This design was run with modified .lib files in place of the original ASAP7 PDK's. Gate delays, capacitances and power were changed (see the excerpt below), so these are not the results of the original ASAP7. The PDK's .lef, .gds and wire RC files are unchanged.

File: config.mk
export PLATFORM = asap7
export DESIGN_NAME = stopwatch_bcd
export DESIGN_NICKNAME = d
export VERILOG_FILES = /design/src/rtl/stopwatch_bcd.sv
export SDC_FILE = /design/constraint.sdc
export NUM_CORES = 1
export LEC_CHECK = 0
export BC_NLDM_LIB_FILES = /design/modified/asap7sc7p5t_AO_RVT_FF_nldm_211120.lib /design/modified/asap7sc7p5t_INVBUF_RVT_FF_nldm_220122.lib /design/modified/asap7sc7p5t_OA_RVT_FF_nldm_211120.lib /design/modified/asap7sc7p5t_SIMPLE_RVT_FF_nldm_211120.lib /design/modified/asap7sc7p5t_SEQ_RVT_FF_nldm_220123.lib
export CAP_MARGIN = 20
export CORE_MARGIN = 1
export CORE_UTILIZATION = 60
export CORNER = BC
export DETAILED_ROUTE_END_ITERATION = 10
export DONT_BUFFER_PORTS = 1
export GPL_TIMING_DRIVEN = 0
export PLACE_DENSITY = 0.89
export SYNTH_ARGS = -nofsm -noshare
export SYNTH_HDL_FRONTEND = slang
export SYNTH_SLANG_ARGS = --single-unit
File: constraint.sdc
# times in ps, capacitances in fF
create_clock -name clk_i -period 250 [get_ports clk_i]
set_clock_uncertainty 5 [all_clocks]
set_input_delay 50 -clock clk_i [delete_from_list [all_inputs] [get_ports clk_i]]
set_output_delay 50 -clock clk_i [all_outputs]
set_load 2 [all_outputs]
File: src/rtl/stopwatch_bcd.sv
// ---------------------------------------------------------------------------
// stopwatch_bcd
//   MM:SS stopwatch that counts rising edges of the divided square wave
//   (tick_clk_i) as one-second steps, producing four BCD digits for the
//   seven-segment display stage. tick_clk_i is sampled as ordinary data in
//   the clk_i domain; it never clocks any flop.
//
// Ports:
//   clk_i       in   system clock, all state updates on its rising edge
//   rst_i       in   synchronous active-high reset
//   tick_clk_i  in   divided square wave; each rising edge is one count step
//   start_i     in   one-cycle pulse, start/pause toggle
//   clear_i     in   one-cycle pulse, return to 00:00 and IDLE
//   sec_ones_o  out  BCD seconds units (0-9)
//   sec_tens_o  out  BCD seconds tens (0-SEC_TENS_MAX)
//   min_ones_o  out  BCD minutes units (0-9)
//   min_tens_o  out  BCD minutes tens (0-MIN_TENS_MAX)
//   running_o   out  high while in RUN
//   wrap_o      out  one-cycle pulse when the count rolls over to 00:00
// ---------------------------------------------------------------------------
module stopwatch_bcd #(
  parameter int unsigned MIN_TENS_MAX = 5,
  parameter int unsigned SEC_TENS_MAX = 5
) (
  input  logic       clk_i,
  input  logic       rst_i,
  input  logic       tick_clk_i,
  input  logic       start_i,
  input  logic       clear_i,
  output logic [3:0] sec_ones_o,
  output logic [3:0] sec_tens_o,
  output logic [3:0] min_ones_o,
  output logic [3:0] min_tens_o,
  output logic       running_o,
  output logic       wrap_o
);

  localparam logic [3:0] SEC_TENS_LIM = 4'(SEC_TENS_MAX);
  localparam logic [3:0] MIN_TENS_LIM = 4'(MIN_TENS_MAX);
  localparam logic [3:0] ONES_LIM     = 4'd9;

  typedef enum logic [1:0] {
    ST_IDLE  = 2'd0,
    ST_RUN   = 2'd1,
    ST_PAUSE = 2'd2
  } state_t;

  state_t     state_q, state_d;
  logic       tick_q, tick_d;
  logic [3:0] sec_ones_q, sec_ones_d;
  logic [3:0] sec_tens_q, sec_tens_d;
  logic [3:0] min_ones_q, min_ones_d;
  logic [3:0] min_tens_q, min_tens_d;
  logic       running_q, running_d;
  logic       wrap_q, wrap_d;
  logic       tick_s;
  logic       count_s;

  // Rising-edge detect on the sampled slow wave. tick_q resets to 1 so a
  // wave that is already high at reset release is not seen as an edge.
  always_comb begin
    tick_d = tick_clk_i;
    tick_s = tick_clk_i & ~tick_q;
  end

  // Next-state, digit arithmetic and registered-output values.
  always_comb begin
    state_d    = state_q;
    sec_ones_d = sec_ones_q;
    sec_tens_d = sec_tens_q;
    min_ones_d = min_ones_q;
    min_tens_d = min_tens_q;
    wrap_d     = 1'b0;
    // Counting decisions use the pre-update state, so tick+start in RUN
    // still counts before pausing.
    count_s    = tick_s & (state_q == ST_RUN);

    if (clear_i) begin
      state_d    = ST_IDLE;
      sec_ones_d = 4'd0;
      sec_tens_d = 4'd0;
      min_ones_d = 4'd0;
      min_tens_d = 4'd0;
    end else begin
      case (state_q)
        ST_IDLE:  state_d = start_i ? ST_RUN   : ST_IDLE;
        ST_RUN:   state_d = start_i ? ST_PAUSE : ST_RUN;
        ST_PAUSE: state_d = start_i ? ST_RUN   : ST_PAUSE;
        default:  state_d = ST_IDLE;
      endcase

      if (count_s) begin
        // ">=" rather than "==" so a corrupted digit is cleared on its
        // next carry instead of counting on through non-BCD codes.
        if (sec_ones_q >= ONES_LIM) begin
          sec_ones_d = 4'd0;
          if (sec_tens_q >= SEC_TENS_LIM) begin
            sec_tens_d = 4'd0;
            if (min_ones_q >= ONES_LIM) begin
              min_ones_d = 4'd0;
              if (min_tens_q >= MIN_TENS_LIM) begin
                min_tens_d = 4'd0;
                wrap_d     = 1'b1;
              end else begin
                min_tens_d = min_tens_q + 4'd1;
              end
            end else begin
              min_ones_d = min_ones_q + 4'd1;
            end
          end else begin
            sec_tens_d = sec_tens_q + 4'd1;
          end
        end else begin
          sec_ones_d = sec_ones_q + 4'd1;
        end
      end else begin
        wrap_d = 1'b0;
      end
    end

    // Registered from the next state so running_o matches state_q.
    running_d = (state_d == ST_RUN);
  end

  // State, digit and output registers with synchronous reset.
  always_ff @(posedge clk_i) begin
    if (rst_i) begin
      state_q    <= ST_IDLE;
      tick_q     <= 1'b1;
      sec_ones_q <= 4'd0;
      sec_tens_q <= 4'd0;
      min_ones_q <= 4'd0;
      min_tens_q <= 4'd0;
      running_q  <= 1'b0;
      wrap_q     <= 1'b0;
    end else begin
      state_q    <= state_d;
      tick_q     <= tick_d;
      sec_ones_q <= sec_ones_d;
      sec_tens_q <= sec_tens_d;
      min_ones_q <= min_ones_d;
      min_tens_q <= min_tens_d;
      running_q  <= running_d;
      wrap_q     <= wrap_d;
    end
  end

  assign sec_ones_o = sec_ones_q;
  assign sec_tens_o = sec_tens_q;
  assign min_ones_o = min_ones_q;
  assign min_tens_o = min_tens_q;
  assign running_o  = running_q;
  assign wrap_o     = wrap_q;

endmodule

File: asap7_excerpts/config.mk
# Some lines of asap7/config.mk
# A value set with ?= is a default, which the design's own settings replace.
export DONT_USE_CELLS          = *x1p*_ASAP7* *xp*_ASAP7*
export DONT_USE_CELLS          += SDF* ICG*
export IO_PLACER_H             ?= M4
export IO_PLACER_V             ?= M5
export MIN_ROUTING_LAYER       ?= M2
export MIN_CLK_ROUTING_LAYER   ?= M4
export MAX_ROUTING_LAYER       ?= M7
File: asap7_excerpts/tech.lef
# Some lines of asap7/lef/asap7_tech_1x_201209.lef
LAYER M1
  TYPE ROUTING ;
  DIRECTION VERTICAL ;
  PITCH 0.036 ;
  WIDTH 0.018 ;
END M1
LAYER M2
  TYPE ROUTING ;
  DIRECTION HORIZONTAL ;
  WIDTH 0.018 ;
  PITCH 0.045 0.036 ;
END M2
LAYER M3
  TYPE ROUTING ;
  DIRECTION VERTICAL ;
  PITCH 0.036 ;
  WIDTH 0.018 ;
END M3
LAYER M4
  TYPE ROUTING ;
  DIRECTION HORIZONTAL ;
  PITCH 0.048 ;
  WIDTH 0.024 ;
END M4
LAYER M5
  TYPE ROUTING ;
  DIRECTION VERTICAL ;
  PITCH 0.048 ;
  WIDTH 0.024 ;
END M5
LAYER M6
  TYPE ROUTING ;
  DIRECTION HORIZONTAL ;
  PITCH 0.064 ;
  WIDTH 0.032 ;
END M6
LAYER M7
  TYPE ROUTING ;
  DIRECTION VERTICAL ;
  PITCH 0.064 ;
  WIDTH 0.032 ;
  TYPE ROUTING ;
  DIRECTION VERTICAL ;
END M7
# Some lines of asap7/lef/asap7sc7p5t_28_R_1x_220121a.lef
SITE asap7sc7p5t
  CLASS CORE ;
  SIZE 0.054 BY 0.270 ;
END asap7sc7p5t
File: asap7_excerpts/setRC.tcl
# Some lines of asap7/setRC.tcl
# kohm/um and fF/um, for estimates until the routed wires are extracted.
set_layer_rc -layer M2 -resistance 4.62311E-02 -capacitance 1.84542E-01
set_layer_rc -layer M3 -resistance 3.63251E-02 -capacitance 1.53955E-01
set_layer_rc -layer M4 -resistance 2.03083E-02 -capacitance 1.89434E-01
set_layer_rc -layer M5 -resistance 1.93005E-02 -capacitance 1.71593E-01
set_layer_rc -layer M6 -resistance 1.18619E-02 -capacitance 1.76146E-01
set_layer_rc -layer M7 -resistance 1.25311E-02 -capacitance 1.47030E-01
set_wire_rc -signal -resistance 3.23151E-02 -capacitance 1.73323E-01
set_wire_rc -clock -resistance 5.13971E-02 -capacitance 1.44549E-01
File: asap7_excerpts/modified/cells.lib
/* modified .lib: these are not the original PDK's values */
/* Excerpt of the modified library that the flow read. Cells: for some kinds of gate, the type with
   the most total area after synthesis of the first run. It also covers part of the worst setup path
   after layout of the first run. Some of that path's arcs have their delay table, with only the
   index points near the path's slews and loads. Where several tables fit an arc's edges, the
   slowest sets its delay; tables that set no delay on this path are left out. Further tables are
   examples, with their first few index points only. All files have the units and conditions of the
   first. Everything else is left out. */
/* /design/modified/asap7sc7p5t_AO_RVT_FF_nldm_211120.lib (modified) */
library (asap7sc7p5t_AO_RVT_FF_nldm_211120) {
  delay_model : table_lookup;
  capacitive_load_unit (1,ff);
  leakage_power_unit : "1pW";
  time_unit : "1ps";
  voltage_unit : "1V";
  nom_voltage : 0.77;
  lu_table_template (delay_template_7x7_x1) {
    variable_1 : input_net_transition;
    variable_2 : total_output_net_capacitance;
  }
  cell (AO211x2_ASAP7_75t_R) {
    area : 0.23328;
    leakage_power () {
      value : 148.436;
    }
    pin (Y) {
      direction : output;
      function : "(A1 * A2) + (B) + (C)";
      timing () {
        related_pin : "B";
        timing_sense : positive_unate;
        timing_type : combinational;
        when : "(A1 * !A2 * !C)";
        cell_fall (delay_template_7x7_x1) {
          index_1 ("20, 40");
          index_2 ("1.44, 2.88, 5.76");
          values ( \
            "19.455, 21.8399, 25.8032", \
            "22.5451, 25.0253, 29.0978" \
          );
        }
      }
    }
    pin (A1) {
      direction : input;
      capacitance : 1.18886;
    }
    pin (A2) {
      direction : input;
      capacitance : 1.12655;
    }
    pin (B) {
      direction : input;
      capacitance : 1.0755;
    }
    pin (C) {
      direction : input;
      capacitance : 1.12344;
    }
  }
}
/* /design/modified/asap7sc7p5t_INVBUF_RVT_FF_nldm_220122.lib (modified) */
library (asap7sc7p5t_INVBUF_RVT_FF_nldm_211120) {
  lu_table_template (delay_template_7x7_x1) {
    variable_1 : input_net_transition;
    variable_2 : total_output_net_capacitance;
  }
  cell (BUFx2_ASAP7_75t_R) {
    area : 0.0729;
    leakage_power () {
      value : 139.166;
    }
    pin (Y) {
      direction : output;
      function : "A";
      timing () {
        related_pin : "A";
        timing_sense : positive_unate;
        timing_type : combinational;
        cell_rise (delay_template_7x7_x1) {
          index_1 ("5, 10, 20");
          index_2 ("1.44, 2.88, 5.76");
          values ( \
            "8.21312, 9.69331, 12.318", \
            "9.2, 10.6764, 13.3027", \
            "10.9489, 12.4161, 15.0358" \
          );
        }
      }
    }
    pin (A) {
      direction : input;
      capacitance : 0.854022;
    }
  }
  cell (INVx1_ASAP7_75t_R) {
    area : 0.04374;
    leakage_power () {
      value : 30.3331;
    }
    pin (Y) {
      direction : output;
      function : "!A";
      timing () {
        related_pin : "A";
        timing_sense : negative_unate;
        timing_type : combinational;
        cell_rise (delay_template_7x7_x1) {
          index_1 ("5, 10, 20");
          index_2 ("0.72, 1.44, 2.88");
          values ( \
            "2.62551, 3.62383, 5.57869", \
            "3.37267, 4.47393, 6.41998", \
            "4.43003, 5.89285, 8.19789" \
          );
        }
      }
    }
    pin (A) {
      direction : input;
      capacitance : 0.902505;
    }
  }
}
/* /design/modified/asap7sc7p5t_OA_RVT_FF_nldm_211120.lib (modified) */
library (asap7sc7p5t_OA_RVT_FF_nldm_211120) {
  lu_table_template (delay_template_7x7_x1) {
    variable_1 : input_net_transition;
    variable_2 : total_output_net_capacitance;
  }
  power_lut_template (power_template_7x7_x1) {
    variable_1 : input_transition_time;
    variable_2 : total_output_net_capacitance;
  }
  cell (OA211x2_ASAP7_75t_R) {
    area : 0.11664;
    pin (Y) {
      direction : output;
      function : "(A1 * B * C) + (A2 * B * C)";
      timing () {
        related_pin : "B";
        timing_sense : positive_unate;
        timing_type : combinational;
        when : "(A1 * A2 * C)";
        cell_fall (delay_template_7x7_x1) {
          index_1 ("5, 10");
          index_2 ("1.44, 2.88");
          values ( \
            "20.9681, 23.3288", \
            "22.2667, 24.6247" \
          );
        }
      }
    }
    pin (A1) {
      direction : input;
      capacitance : 0.519519;
    }
    pin (A2) {
      direction : input;
      capacitance : 0.547602;
    }
    pin (B) {
      direction : input;
      capacitance : 0.419536;
    }
    pin (C) {
      direction : input;
      capacitance : 0.429371;
    }
  }
  cell (OA21x2_ASAP7_75t_R) {
    area : 0.10206;
    leakage_power () {
      value : 161.014;
    }
    pin (Y) {
      direction : output;
      function : "(A1 * B) + (A2 * B)";
      internal_power () {
        related_pin : "B";
        when : "(!A1 * A2)";
        rise_power (power_template_7x7_x1) {
          index_1 ("5, 10");
          index_2 ("1.44, 2.88, 5.76");
          values ( \
            "0.203412, 0.212825, 0.223315", \
            "0.197885, 0.206673, 0.217721" \
          );
        }
      }
    }
    pin (A1) {
      direction : input;
      capacitance : 0.593623;
    }
    pin (A2) {
      direction : input;
      capacitance : 0.62255;
    }
    pin (B) {
      direction : input;
      capacitance : 0.610868;
    }
  }
}
/* /design/modified/asap7sc7p5t_SIMPLE_RVT_FF_nldm_211120.lib (modified) */
library (asap7sc7p5t_SIMPLE_RVT_FF_nldm_250407) {
  lu_table_template (delay_template_7x7) {
    variable_1 : input_net_transition;
    variable_2 : total_output_net_capacitance;
  }
  power_lut_template (power_template_7x7) {
    variable_1 : input_transition_time;
    variable_2 : total_output_net_capacitance;
  }
  cell (AND3x1_ASAP7_75t_R) {
    area : 0.08748;
    cell_leakage_power : 52.2307;
    leakage_power () {
      value : 52.2307;
    }
    pin (Y) {
      direction : output;
      function : "(A * B * C)";
      timing () {
        related_pin : "A";
        timing_sense : positive_unate;
        timing_type : combinational;
        cell_rise (delay_template_7x7) {
          index_1 ("5, 10");
          index_2 ("0.72, 1.44, 2.88");
          values ( \
            "12.5068, 14.5395, 18.0104", \
            "13.5039, 15.5253, 18.9908" \
          );
        }
      }
      internal_power () {
        related_pin : "C";
        rise_power (power_template_7x7) {
          index_1 ("5, 10");
          index_2 ("0.72, 1.44, 2.88");
          values ( \
            "0.539566, 0.554219, 0.571901", \
            "0.523656, 0.538151, 0.555888" \
          );
        }
      }
    }
    pin (A) {
      direction : input;
      capacitance : 0.797053;
    }
    pin (B) {
      direction : input;
      capacitance : 0.747185;
    }
    pin (C) {
      direction : input;
      capacitance : 0.787409;
    }
  }
  cell (NAND3x1_ASAP7_75t_R) {
    area : 0.16038;
    cell_leakage_power : 169.203;
    leakage_power () {
      value : 169.203;
    }
    pin (Y) {
      direction : output;
      function : "(!A) + (!B) + (!C)";
      timing () {
        related_pin : "A";
        timing_sense : negative_unate;
        timing_type : combinational;
        cell_rise (delay_template_7x7) {
          index_1 ("5, 10");
          index_2 ("0.72, 1.44");
          values ( \
            "3.92129, 5.10771", \
            "4.80094, 5.95887" \
          );
        }
      }
    }
    pin (A) {
      direction : input;
      capacitance : 1.64799;
    }
    pin (B) {
      direction : input;
      capacitance : 1.60307;
    }
    pin (C) {
      direction : input;
      capacitance : 1.54676;
    }
  }
  cell (NOR2x1_ASAP7_75t_R) {
    area : 0.08748;
    cell_leakage_power : 33.0285;
    leakage_power () {
      value : 33.0285;
    }
    pin (Y) {
      direction : output;
      function : "(!A * !B)";
      timing () {
        related_pin : "A";
        timing_sense : negative_unate;
        timing_type : combinational;
        cell_rise (delay_template_7x7) {
          index_1 ("5, 10");
          index_2 ("0.72, 1.44");
          values ( \
            "4.73646, 6.05516", \
            "5.58723, 6.94802" \
          );
        }
      }
    }
    pin (A) {
      direction : input;
      capacitance : 1.3618;
    }
    pin (B) {
      direction : input;
      capacitance : 1.38024;
    }
  }
  cell (OR3x1_ASAP7_75t_R) {
    area : 0.08748;
    cell_leakage_power : 110.666;
    leakage_power () {
      value : 110.666;
    }
    pin (Y) {
      direction : output;
      function : "(A) + (B) + (C)";
    }
    pin (A) {
      direction : input;
      capacitance : 0.777897;
    }
    pin (B) {
      direction : input;
      capacitance : 0.729693;
    }
    pin (C) {
      direction : input;
      capacitance : 0.769059;
    }
  }
  cell (OR5x2_ASAP7_75t_R) {
    area : 0.13122;
    pin (Y) {
      direction : output;
      function : "(A) + (B) + (C) + (D) + (E)";
      timing () {
        related_pin : "E";
        timing_sense : positive_unate;
        timing_type : combinational;
        cell_fall (delay_template_7x7) {
          index_1 ("5, 10");
          index_2 ("5.76, 11.52");
          values ( \
            "47.5837, 56.7334", \
            "48.4421, 57.5934" \
          );
        }
      }
    }
    pin (A) {
      direction : input;
      capacitance : 0.675043;
    }
    pin (B) {
      direction : input;
      capacitance : 0.621826;
    }
    pin (C) {
      direction : input;
      capacitance : 0.619459;
    }
    pin (D) {
      direction : input;
      capacitance : 0.619312;
    }
    pin (E) {
      direction : input;
      capacitance : 0.66926;
    }
  }
  cell (TIELOx1_ASAP7_75t_R) {
    area : 0.04374;
    cell_leakage_power : 1.13366;
    leakage_power () {
      value : 1.13366;
    }
    pin (L) {
      direction : output;
      function : "0";
    }
  }
  cell (XNOR2x2_ASAP7_75t_R) {
    area : 0.16038;
    cell_leakage_power : 134.298;
    leakage_power () {
      value : 134.298;
    }
    pin (Y) {
      direction : output;
      function : "(A * B) + (!A * !B)";
      timing () {
        related_pin : "A";
        timing_sense : non_unate;
        timing_type : combinational;
        cell_rise (delay_template_7x7) {
          index_1 ("5, 10, 20");
          index_2 ("1.44, 2.88, 5.76");
          values ( \
            "14.7221, 16.3319, 19.2222", \
            "15.5424, 17.1561, 20.0434", \
            "16.9782, 18.5898, 21.4846" \
          );
        }
      }
    }
    pin (A) {
      direction : input;
      capacitance : 1.14717;
    }
    pin (B) {
      direction : input;
      capacitance : 1.0752;
    }
  }
}
/* /design/modified/asap7sc7p5t_SEQ_RVT_FF_nldm_220123.lib (modified) */
library (asap7sc7p5t_SEQ_RVT_FF_nldm_220123) {
  lu_table_template (delay_template_7x7) {
    variable_1 : input_net_transition;
    variable_2 : total_output_net_capacitance;
  }
  power_lut_template (passive_power_template_7x1) {
    variable_1 : input_transition_time;
  }
  cell (DFFHQNx1_ASAP7_75t_R) {
    area : 0.2916;
    leakage_power () {
      value : 159.74;
    }
    pin (QN) {
      direction : output;
      function : "IQN";
      timing () {
        related_pin : "CLK";
        timing_sense : non_unate;
        timing_type : rising_edge;
        cell_fall (delay_template_7x7) {
          index_1 ("10, 20, 40");
          index_2 ("2.88, 5.76, 11.52");
          values ( \
            "34.907, 42.0827, 54.0407", \
            "37.102, 44.2801, 56.2626", \
            "40.2771, 47.4551, 59.4291" \
          );
        }
      }
    }
    pin (CLK) {
      direction : input;
      capacitance : 0.631632;
      internal_power () {
        when : "(!D * !QN)";
        fall_power (passive_power_template_7x1) {
          index_1 ("5, 10");
          values ( \
            "0.854027, 0.847134" \
          );
        }
      }
    }
    pin (D) {
      direction : input;
      capacitance : 0.751833;
    }
    ff (IQN,IQNN) {
      clocked_on : "CLK";
      next_state : "!D";
    }
  }
}
# results with the modified .lib
After elaboration in Yosys (flattened, before gate mapping)
Index checks and enable logic that the tools add are counted.

Word-level logic and storage cells: 42. Output and inout bits: 18. Input bits: 5. Register bits: 21.

Eq/ne operators: 3. $lt $le $gt $ge: 4. Reduce and logical (&&, ||, !) cells: 6. Bitwise logic cells: 7. Multiplexer cells: 10. Add/subtract/negate cells: 4.

Operators by type and width (count): adder 4 x 1 -> 4 bit (second input constant) (4); 2-to-1 mux 4 bit (4); greater-or-equal comparator 4 x 3 -> 1 bit (second input constant) (2); greater-or-equal comparator 4 bit (second input constant) (2); 2-to-1 mux 2 bit (3); one-hot mux 2 bit (3 select lines) (1); OR reduction 6 bit (1); inverter 1 bit (5); equality test 2 x 1 -> 1 bit (second input constant) (2); AND reduction 4 bit (1); AND reduction 3 bit (1); AND 1 bit (2); equality test 2 bit (second input constant) (1); zero test 2 bit (1); 2-to-1 mux 1 bit (2); AND reduction 2 bit (1); OR reduction 2 bit (1).

Longest topological paths before layout
Gate-level depths: netlist of the first run.

Word-level depth: 5. Gate-level depth with buffers: 4. Depth with buffers taken out: 4.

Least setup slack after synthesis of the first run
Ideal clock, no wire load.

Path kind: reg2reg. Start: register sec_ones_q[3] (netlist: sec_ones_o[3]). End: register min_tens_q[1] (netlist: min_tens_o[1]). Arrival time: 148.0 ps. Library setup time: 7.0 ps. Cell stages (with the launch flop): 5. Slack: 89.9 ps. Clock period less this slack: 160.1 ps. Path buffers: 0. Required time: 238.0 ps. Path through: DFFHQNx1 -> AO211x2 -> OR5x2 -> OR3x1 -> OA211x2.

Longest elaborated chain between the ends: 2.

Ends and longest elaborated chain: start: declaration (RTL line 50) `logic [3:0] sec_ones_q, sec_ones_d;`; start signal: assignment (RTL line 139) `sec_ones_q <= sec_ones_d;`; greater-or-equal comparator 4 bit (RTL line 95) `if (sec_ones_q >= ONES_LIM) begin`; AND reduction 4 bit (no source line); end signal: assignment (RTL line 142) `min_tens_q <= min_tens_d;`; end: declaration (RTL line 53) `logic [3:0] min_tens_q, min_tens_d;`.

Every way passes these cells. A chain may end at the register's enable or synchronous reset.

Worst setup path after layout of the first run
Ends and elaborated chain as after synthesis.

Cells and area after synthesis of the first run, for the excerpt's cell types
Cells by type: DFFHQNx1 (count 18, area 5.249 um^2); AND3x1 (count 13, area 1.137 um^2); OA21x2 (count 11, area 1.123 um^2); INVx1 (count 19, area 0.831 um^2); NOR2x1 (count 7, area 0.612 um^2); OA211x2 (count 3, area 0.350 um^2); NAND3x1 (count 2, area 0.321 um^2); XNOR2x2 (count 2, area 0.321 um^2); BUFx2 (count 4, area 0.292 um^2); OR3x1 (count 3, area 0.262 um^2); AO211x2 (count 1, area 0.233 um^2); OR5x2 (count 1, area 0.131 um^2); TIELOx1 (count 1, area 0.044 um^2); types not in the excerpt (12) (count 32, area 3.412 um^2); all cells (count 117, area 14.318 um^2).

Cell delays on the worst setup path of the routed design of the first run
Extracted parasitics: loads include the wires, and delays are computed at the effective capacitance, not at the whole load.

Path kind: reg2reg. Launch clock arrival: 22.4 ps.

Arc by arc: DFFHQNx1 (pins CLK -> QN, transitions rise -> fall, input wire delay 0.0 ps, input transition 15.8 ps, fanout 7, load capacitance 6.54 fF, arc delay 44.7 ps, output arrival 67.1 ps); AO211x2 (pins B -> Y, transitions fall -> fall, input wire delay 0.9 ps, input transition 35.2 ps, fanout 1, load capacitance 0.81 fF, arc delay 20.7 ps, output arrival 88.7 ps); OR5x2 (pins E -> Y, transitions fall -> fall, input wire delay 0.1 ps, input transition 6.3 ps, fanout 8, load capacitance 6.45 fF, arc delay 48.7 ps, output arrival 137.5 ps); OR3x1 (pins A -> Y, transitions fall -> fall, input wire delay 0.2 ps, input transition 27.8 ps, fanout 1, load capacitance 0.68 fF, arc delay 23.4 ps, output arrival 161.1 ps); OA211x2 (pins B -> Y, transitions fall -> fall, input wire delay 0.1 ps, input transition 8.5 ps, fanout 1, load capacitance 0.85 fF, arc delay 20.9 ps, output arrival 182.1 ps).

Arrival time: 182.1 ps. Required time: 266.5 ps. Slack: 84.4 ps.

# results with the modified .lib
==> results list, run 1 <==
* Vias: approximately 1100
- Vertical die dimension: 6.88 µm
* Number of placement rows: 17
- For this design, the slowest cell found on the critical path is OR5x2.
- Final period demand of the worst path: ~170 ps
- Cell taking the most area after synthesis: DFFHQNx1
- After the last flow step, the layout net total stands at 128.
- Die ar.: 47.4 µm²
- Post-CTS setup-driven buffer insertion count: 0
* Worst endpoint data arrival time: 182 ps
- Count of buffering cells on the critical path with inverters included: 0
- VDD sags by at most 4.04 mV.
- Clock Latency Late Sink: 23 ps
- Worst path required time: 267 ps
* Diode count: 0
- Max-capacitance violation count: 0
* Number of synthesized register bits: 18
- Max stage delay on crit path: 49 ps
- Walking the worst path, the cells encountered are AO211x2 -> OR5x2 -> OR3x1 -> OA211x2.
* Post-CTS Hold Buffers: 0
* Reg power frac: 0.664
- Leakage power total: about 11 nW
* GRT Total Usage: 0.0643
* Top achievable clock speed: 6.04 GHz
- Floorplan Core Area: 22.1 µm²
- Relative slew margins: 0.859
- The number of max-slew violations in the final report was 0.
- Of the cells placed in the final design, the portion with a size suffix greater than 1 is 0.298.
- Area contributors post-synth: DFFHQNx1, AND3x1, OA21x2
- Remaining Overflow, GRT: 0
* Net switching power: ~0.000046 W
- Of the total power, the share spent switching nets is 0.236.
- Routed length per instance: 1.55 µm
* Initial standard-cell utilization of the core: 0.649
- Number of I/O pins: 23
- Commonest register cell after synthesis: DFFHQNx1
- The critical path is of the reg2reg type.
* Initial DRT Pass Iterations: 3
* Area share of the largest cell type after synthesis: 0.367
* Internal power summed over all cells: 0.000148 W
- Final Hold Fails: 0
- Of all nets on the critical path, the largest fanout is 8.
- Most common library cells after synthesis: INVx1, DFFHQNx1, AND3x1
- Half-perimeter wire length after placement: 185 µm
- Clk root buf: BUFx2
- Top-count cell post-synth: INVx1
* Number of cells upsized or downsized after cts: 0
- Synth-to-layout area growth: 8.75%
* Total clock sinks: 18
* Worst Hold Path Cells: 1
- Yosys warnings: 1
- Synth Cell Area: 14.3 µm²
* Number of endpoints failing setup at the final stage: 0
* Critical path depth: 4
- After synthesis, the share of flip-flops with an asynchronous set or reset is 0.
- Setup repair after global routing left no endpoint under its margin.
- For this design the ratio of total power to cell area is 12400 nW/µm².
- Element type at the critical path start: register
* Kind of end point of the critical path: register
* CTS tree: done
- Share of power burned in combinational logic: 0.049
* Transition at the pin with the smallest max-transition slack: 45.0 ps
* Register clock-pin slew on the reported worst setup and hold paths: approximately 17 ps
* Port Buffer Count: 0
- R2R depth: 4
* First-pass GRT wire length: 400 µm
- Distinct cell type count after synthesis: 25
- Synthesis handed over a netlist of 117 instances.
- On the critical path the largest part of the delay comes from simple AND/OR/NAND/NOR gates.
- Vias in the first global route: 955
- Period utilization: 0.662
* Clk buf depth: 2
- Drt initial violations: 7
* Clock power share: 0.286
- Total negative slack: 0 ps
- For this run, design rule violations remaining after detail routing come to 0.
- In this run the number of H-tree levels came out at 1.
- Final weighted congestion of routability-driven global placement: around 0.50
* Utilization after layout: 0.706
- The count of nets left with antenna violations once routing finished came out at 0.
- In this run the worst hold path is classified as in2reg.
- Drt total wl: 241 µm
* Total CTS buffers: 3
* Status: finished, final reports clean
* Vias per std cell: 6.82
- Sequential share of the synthesized area: 0.367
* Pin count of the biggest net entering global routing: 11
- Synth Area per Inst: 0.122 µm²
- The die is 6.88 µm wide.
metrics by stage:
stage	hold WS [ps]	instance area [µm²]	instances	setup slack [ps]	total power [W]
2_1_floorplan	34.8	14.4	118	89.9	0.000142
3_3_place_gp	36.3	15.4	152	83.9	0.000143
3_5_place_dp	37.1	15.4	152	82.1	0.000143
4_1_cts	25.7	15.6	155	84.4	0.000194
5_1_grt	24.6	15.6	155	80.4	0.000198
6_report	25.6	15.6	155	84.4	0.000194
flip-flops by register name, summed over array words and instances, names as in the netlist:
signal,count
tick_q,1
state_q,1
min_tens_o,3
wrap_o,1
min_ones_o,4
sec_ones_o,4
running_o,1
sec_tens_o,3
per-layer routing:
layer  share of wire  global-route usage  up-vias  wire, µm
M1                 -                   -      420         -
M2              0.35               0.125      542        85
M3              0.47               0.126       79       113
M4              0.13              0.0369       16        31
M5             0.046              0.0271        0        11
M6                 0                   0        0         0
M7                 0                   0        -         0
cell type report:
type / count / area, µm²
flip-flops and latches: 18 / 5.25
fillers: 113 / 6.49
clock buffers: 3 / 0.219
well taps: 34 / 0.991
inverters: 19 / 0.831
plain buffers: 4 / 0.292
tie cells: 2 / 0.0875
multi-input cells: 75 / 7.90
cell families (layout without fill, tap and decap cells):
logic type	after synthesis	count (layout)	share of synthesized area
AND/OR/NAND/NOR	52	52	0.354
flip-flops	18	18	0.367
AO/OA/AOI/OAI	21	21	0.175
other	1	2	0.00305
buffers and inverters	23	26	0.0784
XOR/XNOR	2	2	0.0224
power groups by stage:
stage / Sequential, W / Combinational [W] / Clock (W)
after floorplan: 0.000133 / 0.00000871 / 0
after global placement: 0.000133 / 0.00000933 / 0
after detailed placement: 0.000133 / 0.00000942 / 0
after CTS: 0.000129 / 0.00000944 / 0.0000562
after global routing: 0.000129 / 0.00000988 / 0.0000596
final: 0.000129 / 0.00000953 / 0.0000555
worst paths after layout:
path	startpoint	endpoint	slack, ps
setup reg to reg	sec_ones_o[3]	min_tens_o[1]	84
hold / removal	rst_i	tick_q	26
setup / recovery	sec_ones_o[3]	min_tens_o[1]	84
hold reg to reg	min_tens_o[1]	wrap_o	37
layout by cell type, fill, tap and decap left out, types with 3 or more instances in the layout:
| master | count |
|---|---|
| OA21x2 | 11 |
| DFFHQNx1 | 18 |
| INVx1 | 19 |
| BUFx2 | 7 |
| OA211x2 | 3 |
| OR3x1 | 3 |
| AND2x2 | 8 |
| AND5x1 | 6 |
| AND4x1 | 6 |
| NOR2x1 | 7 |
| AND3x1 | 13 |
(Power assumes the default switching activity.)
==> run 2: changes to the inputs <==
==> constraint.sdc (replaced) <==
# times in ps, capacitances in fF
create_clock -name clk_i -period 160 [get_ports clk_i]
set_clock_uncertainty 5 [all_clocks]
set_input_delay 32 -clock clk_i [delete_from_list [all_inputs] [get_ports clk_i]]
set_output_delay 32 -clock clk_i [all_outputs]
set_load 2 [all_outputs]
# results with the modified .lib
==> results list, run 2 (synthesized netlist as in run 1, its figures left out) <==
- Hold timing on the final database bottoms out at a slack of ~7 ps.
- R2R Path End: min_tens_o[1]
- Initial DRT Pass Iterations: 2
* Worst endpoint data arrival time: 173 ps
* Worst hold-check path type: in2reg
- Drt initial violations: 31
- Port Buffer Count: 0
- Final Hold Fails: 0
* Final weighted congestion of routability-driven global placement: between 0.5 and 0.6
- Final period demand of the worst path: 156 ps
* Element type at the critical path start: register
- The routed layout has 1092 vias.
* Routed length per instance: approximately 1.6 µm
- Vias in the first global route: slightly above 1000
* Vias per std cell: 6.78
- Reg power frac: 0.601
* Total placed cells including tap cells: 152
- TritonCTS built the clock tree.
* Leakage power total: 12.4 nW
* Most frequent standard cell in the layout excluding fill and tap cells: INVx1
* Net switching power: approximately 0.000075 W
- Of the total power, combinational logic draws 0.045.
- Clock tree synthesis selected as its root buffer the cell BUFx2.
* Pin count of the biggest net entering global routing: 11
* Remaining Overflow, GRT: 0
- Max-capacitance violation count: 0
- Clock power share: 0.354
- In the global route stage, M4 resource usage came out at 0.0352.
- Clock Latency Late Sink: 23 ps
- Maximum VDD drop: 7.88 mV
- Total clock sinks: 18
- Half-perimeter wire length after placement: between 150 and 200 µm
- Number of placement rows: 17
- Worst-path maximum fanout: 8
* Number of slew-limit violations in the final report: 0
* Switching portion of total power: 0.225
- Once detail routing completed, the nets flagged for antenna violations numbered 0.
- The path with the worst hold slack has its endpoint at tick_q.
* Transition at the pin with the smallest max-transition slack: around 45 ps
- Initial standard-cell utilization of the core: 0.649
- Worst Hold Launch: rst_i
- Pin placement for this block handled 23 I/O pins.
- At the worst endpoint, the required time is approximately 180 ps.
- In this run the power density over the cells is 20600 nW/µm².
- Worst Hold Path Cells: 1
- Clk buf depth: 2
- Of the available clock period, the critical path in the final layout requires 0.977.
- The worst setup path is captured at a register.
* Top achievable clock speed: 6.40 GHz
- The repair_antennas step left the layout with diodes totalling 0.
- Number of endpoints failing setup at the final stage: 0
- In this run the horizontal extent of the chip is 6.88 µm.
- Register clock-pin slew on the reported worst setup and hold paths: 17 ps
* M2 routing resource usage after global routing: 0.129
* Post-CTS Hold Buffers: 0
- The net count of the finished layout is 133.
* GR peak layer: M3
* Residual DRC: 0
- Startpoint of the worst register-to-register path: sec_tens_o[0]
* RSZ-0062 raised after global routing: no
* First-pass GRT wire length: 409 µm
- Internal power comes to roughly 0.00026 W.
* R2R depth: 4
- The core region is ~22 µm².
* Top library cells by usage in the layout, fill and taps aside: INVx1, AND3x1, DFFHQNx1
- The floorplan step defined a die boundary enclosing around 47 µm².
* GRT Total Usage: 0.0651
- Drt total wl: between 200 and 300 µm
- Setup slack of the worst register-to-register path: 4 ps
- The critical path is of the reg2reg type.
- Measured against its own limit, the worst slew margin works out to 0.860.
* Total CTS buffers: 3
* CTS H-Tree Depth: 1
- From bottom edge to top edge, the die measures between 6 and 7 µm.
- In the global route stage, M3 resource usage came out at 0.135.
* Synth-to-layout area growth: 13.6%
* Count of non-filler cells in the finished layout: 161
- The run finished with clean final reports.
* Fraction of layout instances using a drive strength above 1: 0.378
run 2: cell count changes in the layout (fill, tap and decap cells not counted), sizes merged:
cell	before	now
BUF	7	13
run 2: worst max-delay path by stage:
stage	startpoint	depth (start not counted)	end	slack, ps
4_1_cts	sec_tens_o[2]	4	min_tens_o[1]	0.08
2_1_floorplan	sec_ones_o[2]	4	min_tens_o[1]	0.2
3_3_place_gp	sec_ones_o[2]	4	min_tens_o[1]	-5
6_report	sec_tens_o[0]	4	min_tens_o[1]	4
3_5_place_dp	sec_ones_o[2]	4	min_tens_o[1]	-5
5_1_grt	sec_tens_o[2]	4	min_tens_o[1]	1
run 2: layout make-up:
cell class	count	area, µm²
tie	2	0.0875
sequential	18	5.34
timing repair buffer	5	0.437
tap	34	0.991
buffer	4	0.292
clock buffer	4	0.394
multi-input combinational	75	7.90
fill	121	5.79
inverter	19	0.831
run 2: per-layer routing:
metal / share of wire / routed length (µm) / vias up
M7: 0 / 0 / -
M6: 0 / 0 / 0
M5: 0.047 / 12 / 0
M4: 0.11 / 27 / 18
M3: 0.48 / 123 / 76
M2: 0.36 / 91 / 567
M1: - / - / 431
run 2: timing repair:
action	4_1_cts	5_1_grt
pin swaps	0	1
resized for setup	5	0
endpoints found under the setup margin	1	1
setup buffers	2	3
cloned	0	0
run 2: through the flow:
stage | worst slack, ps | setup TNS [ps] | instance area, µm² | total power (W) | util
2_1_floorplan | 0.198 | 0 | 14.4 | 0.000222 | -
3_3_place_gp | -4.82 | -4.82 | 15.4 | 0.000223 | 0.697
3_5_place_dp | -5.24 | -5.24 | 15.4 | 0.000223 | 0.697
4_1_cts | 0.0818 | 0 | 16.0 | 0.000334 | 0.726
5_1_grt | 1.29 | 0 | 16.3 | 0.000341 | 0.738
6_report | 3.74 | 0 | 16.3 | 0.000335 | 0.738
run 2: power groups by stage:
stage	combinational, W	clock [W]	sequential, W
2_1_floorplan	0.0000136	0	0.000208
3_3_place_gp	0.0000147	0	0.000208
3_5_place_dp	0.0000148	0	0.000208
4_1_cts	0.0000148	0.000118	0.000201
5_1_grt	0.0000157	0.000124	0.000201
6_report	0.0000151	0.000118	0.000201
run 2: critical path, cell delays in order, from the launching register on:
cell and delay [ps]:
DFFHQNx2 44, AO211x2 18, OR5x2 44, OR3x1 23
OA211x2 21
